**src/rtl/readout_sequencer.sv**
```systemverilog
// Bulk readout sequencer: walks channels/registers, strobes each register into the
// serializer and meters NBITS shift cycles. Optional channel skipping: READOUT_CHAN_SKIP_EN.
module readout_sequencer #(
  parameter int NCHAN     = 8,
  parameter int NREG      = 7,
  parameter int NBITS     = 8,
  parameter int BASE_ADDR = 4
) (
  input  logic             sclk,
  input  logic             rst,
  input  logic             start,
  input  logic             abort,
  input  logic [NCHAN-1:0] chan_mask,
  input  logic             out_ready,
  output logic [NCHAN-1:0] load_cnt_ser,
  output logic [2:0]       select_reg,
  output logic             load_strobe,
  output logic             shift_en,
  output logic [5:0]       cur_addr,
  output logic             busy,
  output logic             done
);

  localparam int CW = (NCHAN > 1) ? $clog2(NCHAN) : 1;
  localparam int BW = (NBITS > 1) ? $clog2(NBITS) : 1;

  typedef enum logic [1:0] {
    ST_IDLE,
    ST_LOAD,
    ST_SHIFT,
    ST_DONE
  } state_t;

  state_t           state_reg, state_next;
  logic [CW-1:0]    chan_reg, chan_next;
  logic [2:0]       sel_reg, sel_next;
  logic [BW-1:0]    bit_reg, bit_next;
  logic [NCHAN-1:0] mask_reg, mask_next;

  logic [NCHAN-1:0] start_mask;
  logic [NCHAN-1:0] active_mask;
  logic [NCHAN-1:0] higher_mask;
  logic             first_found, next_found;
  logic [CW-1:0]    first_idx, next_idx;
  logic             in_reg;

`ifdef READOUT_CHAN_SKIP_EN
  assign start_mask = chan_mask;
`else
  // Without skipping every channel is visited regardless of the requested mask.
  assign start_mask = chan_mask | {NCHAN{1'b1}};
`endif
  assign active_mask = mask_reg;

  genvar gi;
  generate
    for (gi = 0; gi < NCHAN; gi++) begin : g_chan
      assign higher_mask[gi]  = active_mask[gi] && (CW'(gi) > chan_reg);
      assign load_cnt_ser[gi] = in_reg && (chan_reg == CW'(gi));
    end
  endgenerate

  // Lowest set bit wins: scan from the top so the last hit is the lowest index.
  always_comb begin
    first_found = 1'b0;
    first_idx   = '0;
    next_found  = 1'b0;
    next_idx    = '0;
    for (int i = NCHAN - 1; i >= 0; i--) begin
      if (start_mask[i]) begin
        first_found = 1'b1;
        first_idx   = CW'(i);
      end
      if (higher_mask[i]) begin
        next_found = 1'b1;
        next_idx   = CW'(i);
      end
    end
  end

  always_ff @(posedge sclk) begin
    if (rst) begin
      state_reg <= ST_IDLE;
      chan_reg  <= '0;
      sel_reg   <= '0;
      bit_reg   <= '0;
      mask_reg  <= '0;
    end else begin
      state_reg <= state_next;
      chan_reg  <= chan_next;
      sel_reg   <= sel_next;
      bit_reg   <= bit_next;
      mask_reg  <= mask_next;
    end
  end

  always_comb begin
    state_next = state_reg;
    chan_next  = chan_reg;
    sel_next   = sel_reg;
    bit_next   = bit_reg;
    mask_next  = mask_reg;
    if (abort && (state_reg != ST_IDLE)) begin
      state_next = ST_IDLE;
      chan_next  = '0;
      sel_next   = '0;
      bit_next   = '0;
    end else begin
      case (state_reg)
        ST_IDLE: begin
          if (start) begin
            mask_next = start_mask;
            sel_next  = '0;
            bit_next  = '0;
            if (first_found) begin
              chan_next  = first_idx;
              state_next = ST_LOAD;
            end else begin
              chan_next  = '0;
              state_next = ST_DONE;
            end
          end
        end
        ST_LOAD: begin
          bit_next   = '0;
          state_next = ST_SHIFT;
        end
        ST_SHIFT: begin
          if (out_ready) begin
            if (bit_reg == BW'(NBITS - 1)) begin
              bit_next = '0;
              if (sel_reg < 3'(NREG - 1)) begin
                sel_next   = sel_reg + 3'd1;
                state_next = ST_LOAD;
              end else if (next_found) begin
                chan_next  = next_idx;
                sel_next   = '0;
                state_next = ST_LOAD;
              end else begin
                state_next = ST_DONE;
              end
            end else begin
              bit_next = bit_reg + BW'(1);
            end
          end
        end
        ST_DONE: begin
          chan_next  = '0;
          sel_next   = '0;
          bit_next   = '0;
          state_next = ST_IDLE;
        end
        default: state_next = ST_IDLE;
      endcase
    end
  end

  assign in_reg      = (state_reg == ST_LOAD) || (state_reg == ST_SHIFT);
  assign select_reg  = in_reg ? sel_reg : 3'd0;
  assign cur_addr    = in_reg ? 6'(BASE_ADDR + NREG * int'(chan_reg) + int'(sel_reg)) : 6'd0;
  assign load_strobe = (state_reg == ST_LOAD);
  assign shift_en    = (state_reg == ST_SHIFT) && out_ready;
  assign busy        = (state_reg != ST_IDLE);
  assign done        = (state_reg == ST_DONE);

endmodule

```
**config.mk**
```make
export PLATFORM = ihp-sg13g2
export DESIGN_NAME = readout_sequencer
export DESIGN_NICKNAME = d
export VERILOG_FILES = /design/src/rtl/readout_sequencer.sv
export SDC_FILE = /design/constraint.sdc
export NUM_CORES = 1
export LEC_CHECK = 0
export BUFFER_PORTS_ARGS = -buffer_cell sg13g2_buf_2
export CORE_AREA = 18 18 81 84
export CTS_CLUSTER_DIAMETER = 60
export DETAILED_ROUTE_END_ITERATION = 6
export DIE_AREA = 0 0 99 102
export PLACE_DENSITY = 0.8
export SYNTH_ARGS = -nofsm -noshare
export SYNTH_HDL_FRONTEND = slang
export SYNTH_SLANG_ARGS = --single-unit
```
**constraint.sdc**
```tcl
create_clock -name sclk -period 1 [get_ports sclk]
set_input_delay 0.2 -clock sclk [delete_from_list [all_inputs] [get_ports sclk]]
set_output_delay 0.2 -clock sclk [all_outputs]
set_load 0.1 [all_outputs]
```
==> flow_metrics.env <==
export IMPL_final_nets=269
export IMPL_nWellTaps=0
export IMPL_clk_path_buf_depth=2
export IMPL_die_h_um=102
export IMPL_power_density_nw_per_um2=410.8
export IMPL_clkTransAtPathRegs_ns=0.10
export IMPL_antenna_found_initial=0
export IMPL_io_buffers=25
export IMPL_wl_mm=8.516
export IMPL_worstSetupStartpointType="register"
export IMPL_reg2reg_slack_ns=-0.27
export IMPL_whs_path_depth=2
export IMPL_ys_dominant_reg_cell="dfrbpq_1"
export IMPL_yosysSeqAreaShare_pct=32.47
export IMPL_irDropWorstVdd_v=0.004776
export IMPL_layout_drive_gt1_share_pct=42.75
export IMPL_drcViolationCount=0
export IMPL_crit_type="register to output port"
export IMPL_vias=1783
export IMPL_fin_ws_ns=-0.4007
export IMPL_fin_hold_ws_ns=0.1453
export IMPL_num_antenna_cells=0
export IMPL_routed_via_density=6.992
export IMPL_arrival_ns=1.20
export IMPL_cts_tree="done"
export IMPL_die_area_um2=10100
export IMPL_clk_latency_ns=0.20
export IMPL_required_ns=0.80
export IMPL_path_max_fanout=7
export IMPL_min_period_ns=1.401
export IMPL_violations="negative setup slack"
export IMPL_endpoint_kind="output port"
export IMPL_setup_viol=29
export IMPL_synth_warnings=1
export IMPL_ys_ff_latch=12
export IMPL_gp_congestion=0.4829
export IMPL_ios=34
export IMPL_die_w_um=99
export IMPL_rsz0062_at_grt="true"
export IMPL_clock_skew_ns=0.02062
export IMPL_grt_pass1_wl_mm=9.936
export IMPL_grtUsageTotal_pct=9.053
export IMPL_cts_buffers_inserted=3
export IMPL_drv_fanout=0
export IMPL_drtAntennaViolNets=0
export IMPL_p_leak_nw=74.78
export IMPL_syn2layout_area_growth_pct=110.2
export IMPL_avgSynthCellArea_um2=12.93
export IMPL_grt_pass1_vias=1415
export IMPL_netlist_area_um2=1811
export IMPL_fmax_mhz=713.9
export IMPL_hpwl_mm=4.183
export IMPL_r2r_end="chan_reg[1]"
export IMPL_clock_sinks=12
export IMPL_relSlewSlack_pct=88.95
export IMPL_core_um2=4010
export IMPL_synth_cell_type_count=30
export IMPL_slew_violations=0
export IMPL_cts_htree_levels=1
export IMPL_grt_max_degree=9
export IMPL_fin_total_pwr_mw=1.564
export IMPL_max_cap_viol_count=0
export IMPL_status="finished with violations"
export IMPL_start_util_pct=45.16
export IMPL_rows=17
export IMPL_r2r_start="sel_reg[2]"
export IMPL_overflow=0
export IMPL_dr_pass1_iters=4
export IMPL_syn_inst=140
export IMPL_hold_end="active_mask[0]"
export IMPL_hold_path_startpoint="rst"
export IMPL_finalCritPeriodShare_pct=140.1
export IMPL_holdCritPathClass="input port to register"
export IMPL_drt_iter0_markers=289
export IMPL_post_drt_wl_per_cell_um=33.40
export IMPL_clock_tree_root_cell="buf_2"
export IMPL_tightest_slew_ns=0.2770
export IMPL_ff2ff_path_depth=7
export IMPL_finalHoldViolations=0
worst max-delay path, stage by stage (launching register included):
cell and delay [ns]:
dfrbpq_2 0.27, inv_1 0.10, nor2_2 0.10, buf_1 0.10, a21oi_2 0.06, nor4_2 0.21
buf_16 0.15
through the flow:
stage                     cell area, um^2  setup slack [ns]  std cells  TNS (ns)  utilization, %
after detailed placement             3250           -0.1056        220   -0.9353           81.04
after global routing                 3807           -0.4274        255    -8.940           94.93
after floorplan                      2056           -0.6928        151    -4.853               -
final                                3807           -0.4007        255    -7.358           94.93
after global placement               3250          -0.05977        220   -0.2862           81.04
after CTS                            3538           -0.2655        240    -4.287           88.24
cells in the mapped netlist, types with 3 or more instances:
cell	n	area, um^2
nand2b_1	6	54.43
nand4_1	3	32.66
and2_1	6	54.43
nor4_1	3	32.66
nand2_1	16	116.1
dfrbpq_1	12	587.9
a221oi_1	7	101.6
a21o_1	3	38.10
and4_1	3	43.55
a22oi_1	3	32.55
buf_2	3	27.22
a21oi_1	10	90.72
nand3_1	5	45.36
or3_1	3	38.10
xnor2_1	3	43.55
o21ai_1	7	63.50
nor3_1	11	99.79
inv_1	10	54.43
nor2_1	14	101.6
repair_timing:
action | 4_1_cts | 5_1_grt
hold endpoints to repair | 0 | 0
gates resized for setup | 26 | 32
hold buffers | 0 | 0
cloned | 0 | 0
setup endpoints to repair | 28 | 31
setup buffers | 19 | 17
pin swaps | 21 | 29
report_power, final:
group | switching [mW] | internal [mW]
Combinational | 0.380 | 0.303
Clock | 0.125 | 0.0718
Sequential | 0.0154 | 0.669
placed cells by master (no fill, tap or decap), types with 4 or more instances in the layout:
cell / count
buf_1: 53
nand2_1: 12
dfrbpq_1: 4
nor2_2: 12
a21oi_1: 5
inv_1: 6
nand2b_2: 4
buf_2: 28
nor3_1: 5
tiehi: 12
nor3_2: 6
a21oi_2: 5
nand2_2: 5
o21ai_1: 7
nand3_1: 5
buf_16: 20
buf_8: 10
dfrbpq_2: 8
and2_1: 4
a221oi_1: 7
logic make-up after synthesis:
family / Yosys count / synth area share [%]
compound gates: 30 / 18.03
xor+xnor: 4 / 3.207
buf+inv: 17 / 7.816
flops: 12 / 32.47
mux: 1 / 1.002
other cells: 1 / 0.4008
simple gates: 75 / 37.08
final cells by class:
cell class	count	area (um^2)
Timing Repair Buffer	107	1747
Fill cell	70	203.2
Multi-Input combinational cell	110	1259
Tie cell	12	87.09
Clock buffer	4	34.47
Inverter	10	76.20
Sequential cell	12	602.4
worst max path at each step:
stage | startpoint | endpoint | slack [ns] | cells after the start
after CTS | sel_reg[2] | cur_addr[2] | -0.27 | 6
after global routing | chan_reg[0] | cur_addr[3] | -0.43 | 7
final | chan_reg[0] | cur_addr[4] | -0.40 | 6
after global placement | chan_reg[0] | cur_addr[3] | -0.06 | 6
after floorplan | chan_reg[1] | cur_addr[3] | -0.69 | 5
after detailed placement | chan_reg[0] | cur_addr[5] | -0.11 | 6
layer usage:
| metal | GRT usage [%] | routed length, um | vias up |
|---|---|---|---|
| Metal1 | - | - | 723 |
| Metal5 | 0 | 22 | - |
| Metal3 | 11.71 | 3268 | 207 |
| Metal2 | 25.34 | 3880 | 849 |
| Metal4 | 0.6582 | 1345 | 4 |
Power figures use the tool's default switching activity.
